## src/rtl/bcd_accumulator.sv

```systemverilog
// Two-digit packed-BCD accumulator feeding the BCD-to-seven-segment stage.
// An operand is taken through a valid/ready handshake and added one digit
// per cycle (ones, then tens) into a registered running total.
//
// State | Meaning
// ------+-------------------------------------------------------------
// IDLE  | ready for an operation; a clear or an invalid add finishes here
// ONES  | add the ones digits and hold the result and digit carry
// TENS  | add the tens digits plus the ones carry, then update the total
//
// Ports:
//   clk       system clock, rising edge
//   rst       synchronous reset, active-high
//   op_valid  operation presented
//   op_ready  operation can be accepted (IDLE only)
//   op_clr    1 = clear the total, 0 = add op_bcd
//   op_bcd    operand, [7:4] tens, [3:0] ones
//   acc_bcd   running total, [7:4] tens, [3:0] ones
//   carry     carry out of the tens digit of the last completed add
//   err       last accepted add had a non-BCD digit
//   done      one-cycle pulse when an operation completes
module bcd_accumulator #(
   parameter bit SATURATE = 1'b0
) (
   input  logic       clk,
   input  logic       rst,
   input  logic       op_valid,
   output logic       op_ready,
   input  logic       op_clr,
   input  logic [7:0] op_bcd,
   output logic [7:0] acc_bcd,
   output logic       carry,
   output logic       err,
   output logic       done
);

   typedef enum logic [1:0] {IDLE, ONES, TENS} state_t;

   state_t     state, state_nxt;
   logic [7:0] opnd, opnd_nxt;
   logic [3:0] ones_r, ones_nxt;
   logic       c0_r, c0_nxt;
   logic [7:0] acc_nxt;
   logic       carry_nxt, err_nxt, done_nxt, ready_nxt;

   logic       accept, op_is_bcd;
   logic [4:0] s0, s0_adj, s1, s1_adj;
   logic [3:0] ones_d, tens_d;
   logic       c0_d, c1_d;

   // op_ready is a registered copy of (state == IDLE)
   assign accept    = op_valid & op_ready;
   assign op_is_bcd = (op_bcd[7:4] <= 4'd9) && (op_bcd[3:0] <= 4'd9);

   // Digit adders: the total is stable during ONES/TENS, so both read acc_bcd.
   always_comb begin
      s0     = {1'b0, acc_bcd[3:0]} + {1'b0, opnd[3:0]};
      s0_adj = s0 - 5'd10;
      c0_d   = (s0 > 5'd9);
      ones_d = c0_d ? s0_adj[3:0] : s0[3:0];
      s1     = {1'b0, acc_bcd[7:4]} + {1'b0, opnd[7:4]} + {4'd0, c0_r};
      s1_adj = s1 - 5'd10;
      c1_d   = (s1 > 5'd9);
      tens_d = c1_d ? s1_adj[3:0] : s1[3:0];
   end

   always_ff @(posedge clk) begin
      if (rst) state <= IDLE;
      else     state <= state_nxt;
   end

   always_comb begin
      state_nxt = state;
      case (state)
         IDLE: if (accept && !op_clr && op_is_bcd) state_nxt = ONES;
         ONES: state_nxt = TENS;
         TENS: state_nxt = IDLE;
         default: state_nxt = IDLE;
      endcase
   end

   always_comb begin
      opnd_nxt  = opnd;
      ones_nxt  = ones_r;
      c0_nxt    = c0_r;
      acc_nxt   = acc_bcd;
      carry_nxt = carry;
      err_nxt   = err;
      done_nxt  = 1'b0;
      ready_nxt = (state_nxt == IDLE);
      case (state)
         IDLE: begin
            if (accept) begin
               if (op_clr) begin
                  acc_nxt   = 8'h00;
                  carry_nxt = 1'b0;
                  err_nxt   = 1'b0;
                  done_nxt  = 1'b1;
               end else if (!op_is_bcd) begin
                  err_nxt  = 1'b1;
                  done_nxt = 1'b1;
               end else begin
                  opnd_nxt = op_bcd;
               end
            end
         end
         ONES: begin
            ones_nxt = ones_d;
            c0_nxt   = c0_d;
         end
         TENS: begin
            acc_nxt   = {tens_d, ones_r};
            carry_nxt = c1_d;
            err_nxt   = 1'b0;
            done_nxt  = 1'b1;
            if (SATURATE && c1_d) acc_nxt = 8'h99;
         end
         default: ;
      endcase
   end

   always_ff @(posedge clk) begin
      if (rst) begin
         opnd     <= 8'h00;
         ones_r   <= 4'd0;
         c0_r     <= 1'b0;
         acc_bcd  <= 8'h00;
         carry    <= 1'b0;
         err      <= 1'b0;
         done     <= 1'b0;
         op_ready <= 1'b1;
      end else begin
         opnd     <= opnd_nxt;
         ones_r   <= ones_nxt;
         c0_r     <= c0_nxt;
         acc_bcd  <= acc_nxt;
         carry    <= carry_nxt;
         err      <= err_nxt;
         done     <= done_nxt;
         op_ready <= ready_nxt;
      end
   end

endmodule

```

## config.mk

```make
export PLATFORM = asap7
export DESIGN_NAME = bcd_accumulator
export DESIGN_NICKNAME = d
export VERILOG_FILES = /design/src/rtl/bcd_accumulator.sv
export SDC_FILE = /design/constraint.sdc
export NUM_CORES = 1
export LEC_CHECK = 0
export ABC_AREA = 1
export BUFFER_PORTS_ARGS = -buffer_cell BUFx3_ASAP7_75t_R
export CAP_MARGIN = 25
export CORE_MARGIN = 1.2
export CORE_UTILIZATION = 56
export CORNER = BC
export DETAILED_ROUTE_END_ITERATION = 10
export PLACE_DENSITY_LB_ADDON = 0.08
export SKIP_CTS_REPAIR_TIMING = 1
export SYNTH_ARGS = -nofsm -noshare
export SYNTH_HDL_FRONTEND = slang
export SYNTH_SLANG_ARGS = --single-unit
export TNS_END_PERCENT = 10
```

## constraint.sdc

```tcl
# times in ps, capacitances in fF
create_clock -name clk -period 310 [get_ports clk]
set_input_delay 46.5 -clock clk [delete_from_list [all_inputs] [get_ports clk]]
set_output_delay 46.5 -clock clk [all_outputs]
set_load 0.5 [all_outputs]
```

Word level (Yosys, flattened, before mapping)
Index checks and enable logic that the tools add are counted.
- register bits: 27
- output and inout port bits: 12
- logic and storage cells: 53
- add/sub/neg operators: 5
- magnitude comparators: 4
- eq/ne operators: 5
- muxes and demuxes: 18
- bitwise gates (word level): 2
- reduce and logical (&&, ||, !) cells: 10
- operator list (operator ; count):
    8-bit two-way mux ; 2
    8-bit one-hot mux with 2 select lines ; 1
    4-bit by 4-bit adder with 5-bit output ; 2
    5-bit by 4-bit greater-than comparator with 1-bit output (second input constant) ; 2
    4-bit <= comparator (second input constant) ; 2
    1-bit two-way mux ; 8
    4-bit two-way mux ; 2
    4-bit subtractor (second input constant) ; 2
    1-bit one-hot mux with 2 select lines ; 3
    3-bit AND reduction ; 2
    5-bit by 1-bit adder with 5-bit output ; 1
    2-bit logical NOT ; 2
    2-bit inequality test (second input constant) ; 2
    2-bit one-hot mux with 2 select lines ; 1
    4-bit AND reduction ; 1
    1-bit logical AND ; 3
    3-bit inequality test (second input constant) ; 1
    2-bit by 1-bit equality test with 1-bit output (second input constant) ; 1
    2-bit equality test (second input constant) ; 1
    2-bit two-way mux ; 1
    2-bit nonzero test ; 1
    1-bit bitwise AND ; 1
    1-bit logical NOT ; 1
    1-bit inverter ; 1

Longest topological paths before layout
Gate-level depths: netlist of run 1.
- depth after elaboration: 6
- mapped depth: 12

Least setup slack after synthesis of run 1
OpenSTA, ideal clock, no wires.
- kind: reg2reg
- start point: register opnd[4]
- end point: register acc_bcd[5]
- arrival: 247.7 ps
- data required time: 295.5 ps
- setup slack: 47.7 ps
- cell stages (with the launch flop): 13
- path through: DFFHQNx1 -> INVx1 -> FAx1 -> OA21x2 -> AO221x1 -> OA21x2 -> FAx1 -> INVx1 -> AO21x1 -> NAND2x1 -> INVx1 -> OAI21x1 -> AOI21x1
- cells in the longest elaborated chain, start to end: 5
- elaborated cells on any way between the ends: 6
- those cells by class: 3 x add/sub; 1 x order compare; 2 x mux
- ends and longest elaborated chain (element ; RTL line ; text):
    start: declaration ; 40 ; logic [7:0] opnd, opnd_nxt;
    start signal: assignment ; 133 ; opnd <= opnd_nxt;
    4-bit by 4-bit adder with 5-bit output (*) ; 61 ; s1 = {1'b0, acc_bcd[7:4]} + {1'b0, opnd[7:4]} + {4'd0, c0_r};
    5-bit by 1-bit adder with 5-bit output (*) ; 61 ;
    4-bit subtractor / 5-bit by 4-bit greater-than comparator with 1-bit output (equally long branches) ; 62, 63 ;
    4-bit two-way mux (*) ; 64 ; tens_d = c1_d ? s1_adj[3:0] : s1[3:0];
    8-bit one-hot mux with 2 select lines (*) ; 91 ; case (state)
    end signal: assignment ; 136 ; acc_bcd <= acc_nxt;
    end: declaration ; 31 ; output logic [7:0] acc_bcd,
Mark *: on every way between the ends. The rest lies on a longest branch, timed or not.
A chain may end at the register's enable or synchronous reset.

Worst setup path in the final report of run 1
Ends and elaborated chain as after synthesis.

==> key figures, run 1 <==
Placed design
  • Placed Instance Area: between 20 and 25 um^2
  • Final RePlAce weighted congestion: 0.4959
  • Port bufs: 23
  • Placed wire-length estimate: between 200 and 300 um

Power
  • Sequential power share: 0.593
  • Worst vdd ir: 3.204 mV
  • Power per cell area: between 10,000 and 15,000 nW/um^2
  • Pint: approximately 170 uW
  • Clock power share: 0.261
  • Comb power frac: 0.146
  • Static leakage: 15.10 nW
  • P_sw: between 60 and 70 uW
  • Switching Fraction: 0.2821

Critical path
  • CP dominant cell by count: INVx1
  • Slowest stage delay, CP: between 40 and 50 ps
  • Crit-path cells: INVx1 -> FAx1 -> OA21x2 -> AO221x1 -> OA21x2 -> FAx1 -> INVx1 -> AO21x1 -> NAND2x1 -> INVx1 -> OAI21x1 -> AOI21x1
  • Critical Path Sink Type: flip-flop
  • Worst setup SP type: flip-flop
  • Critical path required time: 339 ps
  • Critical path data arrival time: 316 ps
  • Worst path slowest cell: FAx1
  • Worst Path Max Fanout: 3
  • Crit Path Class: flip-flop to flip-flop

STA
  • Fmax: about 3500 MHz
  • RSZ-0062 raised after global routing: false
  • Setup-failing EPs final: 0
  • Slew Limit Headroom: 0.6213
  • Final hold vios: 0
  • Tcrit/Tclk final: 0.9261
  • Setup skew after layout: 4.018 ps
  • Slew Limit Fails: 0
  • Final min period: around 290 ps
  • Least-Margin Pin Slew: around 120 ps
  • Post-route setup TNS: 0 ps
  • Final hold slack: 17.79 ps

Finish
  • Nets: roughly 200
  • Layout Utilization: 0.6928
  • Antenna Cells: 0
  • Design area: ~24 um^2
  • Syn-to-layout area delta: 13.97%
  • Share of cells above drive strength 1: 0.3187

Clock network
  • Cts bufs inserted: 3
  • Clock Latency Late Sink: between 30 and 40 ps
  • CTS tree: built
  • H-tree level count: 1
  • CTS max path bufs: 2
  • Worst-path clk slew: 37 ps
  • Root Driver: BUFx2
  • Clk sinks: 27

Synthesis
  • Share of the synthesized area in the top cell type: 0.3811
  • Synth Register Bits: 27
  • Cells after Synth: around 160
  • Post-synth cell types: 25
  • FFs w/ async S/R, synth: 0
  • Area contributors post-synth: DFFHQNx1, NAND2x1, INVx1
  • Mapped Area: 20.66 um^2
  • Syn nets: 180
  • Seq/Total Area, Yosys: 0.3811
  • Commonest cells post-synth: INVx1, DFFHQNx1, NAND2x1
  • Prevailing post-synth register cell: DFFHQNx1
  • Top cell type by total area after synthesis: DFFHQNx1
  • Synth Area per Inst: between 0.1 and 0.15 um^2
  • Warnings from Yosys: 1
  • Most frequent cell after synthesis: INVx1

Die
  • Die Span Y: about 8.5 um
  • Die ar.: slightly above 70 um^2
  • Die X: between 8 and 9 um
  • Starting Density: 0.6079
  • I/O pin count: 24
  • Core Area: between 30 and 40 um^2
  • # rows: 21

Detailed routing
  • Drt wl/cell: roughly 1.5 um
  • Drt initial violations: 11
  • Final WL: around 340 um
  • Vias: 1,323
  • Vias/cell: slightly below 6
  • Routed Antenna Nets: 0
  • Remaining DRCs: 0
  • DR pass1 iterations: 4

GRT
  • First-pass GRT wire length: around 580 um
  • GRT Total Usage: 0.06385
  • Largest net degree at the start of global routing: 18
  • Vias in the first global route: around 1,400
  • Global route overflow: 0

Hold path
  • Hold WC Path Type: input port to flip-flop

Run status
  • Outcome: finished, final reports clean

Job
  • Max cap viols: 0
layout by cell type (no fill, tap or decap), drive strengths merged:
| cell type | n |
|---|---|
| INV | 32 |
| AOI211 | 1 |
| XOR2 | 3 |
| NOR2 | 13 |
| AO21 | 6 |
| OA21 | 5 |
| OAI21 | 6 |
| AND4 | 1 |
| AND2 | 5 |
| FA | 6 |
| BUF | 26 |
| AND3 | 2 |
| AOI21 | 5 |
| NAND2 | 23 |
| OA22 | 2 |
| AO32 | 5 |
| OR2 | 1 |
| AO221 | 1 |
| XNOR2 | 2 |
| DFFHQN | 27 |
| OA211 | 10 |
flip-flops by register name, indices dropped and copies added (netlist names):
name / cells
acc_bcd: 8
opnd: 8
ones_r: 4
state: 2
c0_r: 1
carry: 1
done: 1
err: 1
op_ready: 1
cells by family (layout without fill, tap and decap cells):
family,Yosys count,count (layout),synth area share
AOI/OAI and AO/OA,41,41,0.2265
xor gates and xnor gates,5,5,0.03881
adders and majority gates,6,6,0.05928
buffers and inverters,38,58,0.09951
DFF,27,27,0.3811
and+or+nand+nor,45,45,0.1948
worst paths after layout:
check | startpoint | end | slack (ps) | cells after the start
worst max register to register | opnd[4] | acc_bcd[5] | 23 | 12
worst min register to register | ones_r[3] | ones_r[3] | 48 | 2
worst max-delay path | opnd[4] | acc_bcd[5] | 23 | 12
worst min-delay path | rst | acc_bcd[7] | 18 | 2
stage by stage:
| stage | total power [mW] | instances | setup WS, ps |
|---|---|---|---|
| floorplan | 0.1725 | 162 | 47.72 |
| global placement | 0.1790 | 220 | 38.43 |
| detailed placement | 0.1796 | 220 | 28.92 |
| CTS | 0.2374 | 224 | 23.12 |
| global route | 0.2426 | 224 | 11.04 |
| finish | 0.2360 | 224 | 22.91 |
power groups by stage:
stage / sequential (mW) / combinational (mW) / clock (mW)
2_1_floorplan: 0.144 / 0.0281 / 0
3_3_place_gp: 0.145 / 0.0341 / 0
3_5_place_dp: 0.145 / 0.0346 / 0
4_1_cts: 0.140 / 0.0347 / 0.0627
5_1_grt: 0.140 / 0.0363 / 0.0659
6_report: 0.140 / 0.0344 / 0.0616
routing by layer:
metal | part of all wire | GRT usage | wire, um
M7 | 0 | 0 | 0
M2 | 0.33 | 0.1236 | 110
M4 | 0.074 | 0.02130 | 25
M6 | 0 | 0 | 0
M3 | 0.53 | 0.1427 | 178
M5 | 0.060 | 0.02222 | 20
area by class of cell:
cell class	count	area (um^2)
multi-input cells	97	10.73
fillers	195	10.44
flip-flops and latches	27	7.873
repair buffers	23	2.012
inverters	31	1.371
well taps	42	1.225
clock buffers	3	0.2187
clock inverters	1	0.1166
worst max-delay path: cells and delay by family (launching register included):
family,cells,cell delay [ps]
flops,1,45
compound gates,6,100
fa+ha+maj,2,75
simple gates,1,7
buf+inv,3,48
Note: power is estimated with default switching activity, not from simulation.
==> run 2, diff against run 1 <==
--- a/config.mk
+++ b/config.mk
@@ -9,7 +9,7 @@
 export BUFFER_PORTS_ARGS = -buffer_cell BUFx3_ASAP7_75t_R
 export CAP_MARGIN = 25
 export CORE_MARGIN = 1.2
-export CORE_UTILIZATION = 56
+export CORE_UTILIZATION = 50
 export CORNER = BC
 export DETAILED_ROUTE_END_ITERATION = 10
 export PLACE_DENSITY_LB_ADDON = 0.08
==> run 2 against run 1 <==
Sequential share of layout area fell by 0.10 points. Non-clock buffer count is the same. First-iteration DRC count grew to 4.4 times the previous value. Register-to-register slack better by 7 ps. Largest cell class unchanged.
==> key figures, run 2 (same netlist as run 1, synthesis figures left out) <==
Power
  • Power Total: 230.8 uW (-2.2%)
  • Power per cell area: 9771 nW/um^2 (-2.5%)
  • Worst vdd ir: 3.083 mV (-3.8%)
  • Switching Fraction: 0.2640 (-0.01806)
  • Clock power share: 0.245 (-0.016)
  • P_sw: 60.94 uW (-8.4%)
  • Static leakage: 15.05 nW (-0.36%)
  • Sequential power share: 0.606 (+0.013)
  • Pint: 169.8 uW (+0.27%)
  • Comb power frac: 0.149 (+0.003)

Critical path
  • RR Endpoint: acc_bcd[5]
  • Worst path top cell family by delay: compound AO/OA/AOI/OAI gates
  • Slowest stage delay, CP: 47 ps (about the same)
  • Critical path required time: 340 ps (about the same)
  • Critical path data arrival time: 310 ps (-5 ps)
  • CP dominant cell by count: INVx1
  • Crit Path Class: flip-flop to flip-flop
  • Crit-path cells: INVx1 -> FAx1 -> OA21x2 -> AO221x1 -> OA21x2 -> FAx1 -> INVx1 -> AO21x1 -> NAND2x1 -> INVx1 -> OAI21x1 -> AOI21x1
  • Worst path slowest cell: FAx1
  • Reg2reg path depth: 12 (unchanged)
  • Worst setup SP type: flip-flop
  • Reg2reg start: opnd[4]
  • Flop2flop setup slack: 30 ps (+7 ps)
  • Worst Path Max Fanout: 3 (unchanged)
  • Critical Path Sink Type: flip-flop
  • Buf/Inv on CP: 3 (unchanged)

Die
  • Core Area: 39.57 um^2 (+16%)
  • # rows: 23 (+9.5%)
  • Die X: 8.828 um (+4.2%)
  • Starting Density: 0.5221 (-0.08578)
  • Die Span Y: 8.828 um (+4.2%)
  • Die ar.: 77.93 um^2 (+8.6%)
  • I/O pin count: 24 (unchanged)

Clock network
  • Clk sinks: 27 (unchanged)
  • Worst-path clk slew: 33 ps (-4 ps)
  • H-tree level count: 1 (unchanged)
  • CTS tree: built
  • Clock Latency Late Sink: 37 ps (-2 ps)
  • Root Driver: BUFx2
  • Cts bufs inserted: 3 (unchanged)
  • CTS max path bufs: 2 (unchanged)

Hold path
  • Hold Crit Depth: 2 (unchanged)
  • Worst hold start: rst
  • Hold WC Path Type: input port to flip-flop
  • Hold EP: acc_bcd[5]

GRT
  • GRT M3 Usage: 0.1209 (-0.02185)
  • Layer with the highest usage: M2
  • Largest net degree at the start of global routing: 18 (unchanged)
  • Vias in the first global route: 1,343 (-3.5%)
  • Global route overflow: 0 (unchanged)
  • M2 Usage GRT: 0.1269 (+0.003339)
  • GRT Total Usage: 0.05925 (-0.004593)
  • GR Util M4: 0.01693 (-0.004371)
  • First-pass GRT wire length: 584 um (+1.2%)

Placed design
  • Placed wire-length estimate: 279.6 um (+2.1%)
  • Port bufs: 23 (unchanged)
  • Final RePlAce weighted congestion: 0.4861 (-2.0%)

Detailed routing
  • Drt initial violations: 48 (+37)
  • Final WL: 346 um (+3.0%)
  • DR pass1 iterations: 4 (unchanged)
  • Routed Antenna Nets: 0 (unchanged)
  • Vias: 1,311 (-0.91%)
  • Vias/cell: 5.750 (-2.6%)
  • Drt wl/cell: 1.518 um (+1.2%)
  • Remaining DRCs: 0 (unchanged)

STA
  • Final min period: 280.5 ps (-6.604 ps)
  • RSZ-0062 raised after global routing: false
  • Least-Margin Pin Slew: 118.8 ps (-2.408 ps)
  • Setup-failing EPs final: 0 (unchanged)
  • Tcrit/Tclk final: 0.9048 (-0.02130)
  • Slew Limit Headroom: 0.6289 (+0.007525)
  • Setup skew after layout: 3.520 ps (-0.4979 ps)
  • Slew Limit Fails: 0 (unchanged)
  • Final hold vios: 0 (unchanged)
  • Fmax: 3565 MHz (+2.4%)
  • Post-route setup TNS: 0 ps (unchanged)

Finish
  • Nets: 201 (unchanged)
  • Share of cells above drive strength 1: 0.3187 (unchanged)
  • Antenna Cells: 0 (unchanged)
  • Commonest non-fill, non-tap cell in the layout: INVx1
  • Commonest non-fill, non-tap cells in the layout: INVx1, DFFHQNx1, BUFx3, NAND2x1, NOR2x1
  • Syn-to-layout area delta: 14.33%
  • Top flop regs: acc_bcd (8), opnd (8), ones_r (4)

Job
  • Max cap viols: 0 (unchanged)

Run status
  • Outcome: finished, final reports clean
[run 2: changes by cell type in the layout (fill, tap and decap cells not counted), sizes merged]
cell / delta
BUF: +1
INV: -1
[run 2: worst max path at each step]
| stage | from | to | slack [ps] | depth (start not counted) |
|---|---|---|---|---|
| floorplan | opnd[4] | acc_bcd[5] | 48 | 12 |
| global route | opnd[4] | acc_bcd[5] | 18 | 9 |
| detailed placement | opnd[4] | acc_bcd[5] | 32 | 12 |
| global placement | opnd[4] | acc_bcd[5] | 37 | 9 |
| CTS | opnd[4] | acc_bcd[5] | 30 | 12 |
| finish | opnd[4] | acc_bcd[5] | 30 | 12 |
[run 2: per-stage QoR]
step | worst slack, ps | hold slack, ps | util | instances | area (um^2)
after floorplan | 47.72 | 44.08 | - | 162 | 20.66
after global placement | 37.40 | 45.09 | 0.5895 | 224 | 23.33
after detailed placement | 32.06 | 45.95 | 0.5895 | 224 | 23.33
after CTS | 30.25 | 20.13 | 0.5969 | 228 | 23.62
after global routing | 17.61 | 18.59 | 0.5969 | 228 | 23.62
final | 29.51 | 20.65 | 0.5969 | 228 | 23.62
[run 2: cell type report]
cell class,instances,area (um^2)
fill,193,15.95
multi-input combinational,97,10.73
sequential,27,7.873
timing repair buffer,23,2.012
inverter,31,1.371
tap,46,1.341
clock buffer,4,0.2916
[run 2: metal layers]
metal  routed length, um  vias to the layer above  part of all wire
M1                     -                      545                 -
M2                   133                      697              0.38
M3                   172                       51              0.50
M4                    22                       18             0.064
M5                    17                        0             0.049
M6                     0                        0                 0
M7                     0                        -                 0
[run 2: power by group through the flow]
stage	clock (mW)	sequential, mW	combinational [mW]
after floorplan	0	0.144	0.0281
after global placement	0	0.145	0.0342
after detailed placement	0	0.145	0.0346
after CTS	0.0572	0.140	0.0347
after global routing	0.0612	0.140	0.0364
final	0.0565	0.140	0.0344
==> run 3, diff against run 2 <==
--- a/config.mk
+++ b/config.mk
@@ -13,6 +13,7 @@
 export CORNER = BC
 export DETAILED_ROUTE_END_ITERATION = 10
 export PLACE_DENSITY_LB_ADDON = 0.08
+export RECOVER_POWER = 25
 export SKIP_CTS_REPAIR_TIMING = 1
 export SYNTH_ARGS = -nofsm -noshare
 export SYNTH_HDL_FRONTEND = slang
==> run 3 against run 2 <==
First-iteration DRC count unchanged. Clock skew about the same. Worst hold slack better by 4.7 ps. Critical path depth unchanged. Cell area down 0.56%. Via count about the same. Routed wire length unchanged. Die area unchanged. Core utilization down 0.33 points. Sequential share of layout area up 0.19 points. Critical path type unchanged. Critical endpoint unchanged.
==> key figures, run 3 (same netlist as run 1, synthesis figures left out) <==
Clock network
  • Worst-path clk slew: 33 ps (about the same)
  • H-tree level count: 1 (unchanged)
  • Clk sinks: 27 (unchanged)
  • CTS max path bufs: 2 (unchanged)
  • Cts bufs inserted: 3 (unchanged)
  • Clock Latency Late Sink: 37 ps (about the same)
  • Root Driver: BUFx2
  • CTS tree: built

Finish
  • Share of cells above drive strength 1: 0.3077 (-0.01099)
  • Design area: 23.49 um^2 (-0.56%)
  • Nets: 201 (unchanged)
  • Commonest non-fill, non-tap cell in the layout: INVx1
  • Syn-to-layout area delta: 13.69%
  • Top flop regs: acc_bcd (8), opnd (8), ones_r (4)
  • Commonest non-fill, non-tap cells in the layout: INVx1, DFFHQNx1, NAND2x1, BUFx3, NOR2x1
  • Antenna Cells: 0 (unchanged)

Placed design
  • Port bufs: 23 (unchanged)
  • Placed wire-length estimate: 279.6 um (unchanged)
  • Placed Instance Area: 23.33 um^2 (unchanged)
  • Pre-CTS WS: 32.06 ps (unchanged)
  • Final RePlAce weighted congestion: 0.4861 (unchanged)

Power
  • Static leakage: 14.82 nW (-1.5%)
  • Power per cell area: 9798 nW/um^2 (+0.28%)
  • Worst vdd ir: 3.076 mV (-0.21%)
  • Power Total: 230.2 uW (-0.28%)

STA
  • Setup skew after layout: 3.522 ps (+0.001570 ps)
  • RSZ-0062 raised after global routing: false
  • Tcrit/Tclk final: 0.9069 (+0.002082)
  • Final hold vios: 0 (unchanged)
  • Fmax: 3557 MHz (-0.23%)
  • Final hold slack: 25.31 ps (+4.660 ps)
  • Final min period: 281.1 ps (+0.6455 ps)
  • Setup-failing EPs final: 0 (unchanged)
  • Slew Limit Headroom: 0.6289 (unchanged)
  • Setup ws final: 28.86 ps (-0.6455 ps)
  • Slew Limit Fails: 0 (unchanged)
  • Post-route setup TNS: 0 ps (unchanged)
  • Least-Margin Pin Slew: 118.8 ps (unchanged)

Detailed routing
  • DR pass1 iterations: 4 (unchanged)
  • Final WL: 346 um (unchanged)
  • Vias/cell: 5.746 (about the same)
  • Vias: 1,310 (-0.076%)
  • Remaining DRCs: 0 (unchanged)
  • Drt initial violations: 48 (unchanged)
  • Drt wl/cell: 1.518 um (unchanged)
  • Routed Antenna Nets: 0 (unchanged)

Critical path
  • Worst Path Max Fanout: 3 (unchanged)
  • CP dominant cell by count: INVx1
  • Crit Path Class: flip-flop to flip-flop
  • Slowest stage delay, CP: 47 ps (about the same)
  • Critical path required time: 339 ps (about the same)
  • Buf/Inv on CP: 3 (unchanged)
  • Worst path top cell family by delay: compound AO/OA/AOI/OAI gates
  • Crit-path cells: INVx1 -> FAx1 -> OA21x2 -> AO221x1 -> OA21x2 -> FAx1 -> INVx1 -> AO21x1 -> NAND2x1 -> INVx1 -> OAI21x1 -> AOI21x1
  • Worst setup SP type: flip-flop
  • Critical path data arrival time: 310 ps (about the same)
  • Critical Path Sink Type: flip-flop
  • Worst path slowest cell: FAx1

Die
  • # rows: 23 (unchanged)
  • Die ar.: 77.93 um^2 (unchanged)
  • I/O pin count: 24 (unchanged)
  • Die Span Y: 8.828 um (unchanged)
  • Core Area: 39.57 um^2 (unchanged)
  • Die X: 8.828 um (unchanged)
  • Starting Density: 0.5221 (unchanged)

GRT
  • GRT Total Usage: 0.05925 (unchanged)
  • Largest net degree at the start of global routing: 18 (unchanged)
  • First-pass GRT wire length: 584 um (unchanged)
  • Vias in the first global route: 1,343 (unchanged)
  • Global route overflow: 0 (unchanged)

Run status
  • Outcome: finished, final reports clean

Job
  • Max cap viols: 0 (unchanged)

Hold path
  • Hold WC Path Type: input port to flip-flop
## run 3: final cells by class
class | instances | area [um^2]
tap | 46 | 1.341
multi-input combinational | 97 | 10.67
sequential | 27 | 7.873
clock buffer | 4 | 0.2916
timing repair buffer | 23 | 1.954
fill | 197 | 16.08
inverter | 31 | 1.356
## run 3: metrics by stage
| stage | cells | util |
|---|---|---|
| 2_1_floorplan | 162 | - |
| 3_3_place_gp | 224 | 0.5895 |
| 3_5_place_dp | 224 | 0.5895 |
| 4_1_cts | 228 | 0.5969 |
| 5_1_grt | 228 | 0.5936 |
| 6_report | 228 | 0.5936 |
## run 3: per-layer routing
metal / share of wire / up-vias / routed length (um) / track usage
M1: - / 545 / - / -
M2: 0.39 / 696 / 134 / 0.1269
M3: 0.50 / 51 / 172 / 0.1209
M4: 0.061 / 18 / 21 / 0.01693
M5: 0.049 / 0 / 17 / 0.02261
M6: 0 / 0 / 0 / 0
M7: 0 / - / 0 / 0
## run 3: worst paths after layout
kind	startpoint	endpoint	slack, ps	depth (start not counted)
min reg2reg	ones_r[3]	ones_r[3]	48	2
max reg2reg	opnd[4]	acc_bcd[5]	29	12
max	opnd[4]	acc_bcd[5]	29	12
min	op_bcd[0]	opnd[0]	25	2
## run 3: power breakdown
group | internal (mW) | switching (mW) | total (mW)
logic | 0.0158 | 0.0180 | 0.0338
clock network | 0.0174 | 0.0391 | 0.0565
registers | 0.136 | 0.00352 | 0.140
total | 0.170 | 0.0606 | 0.230
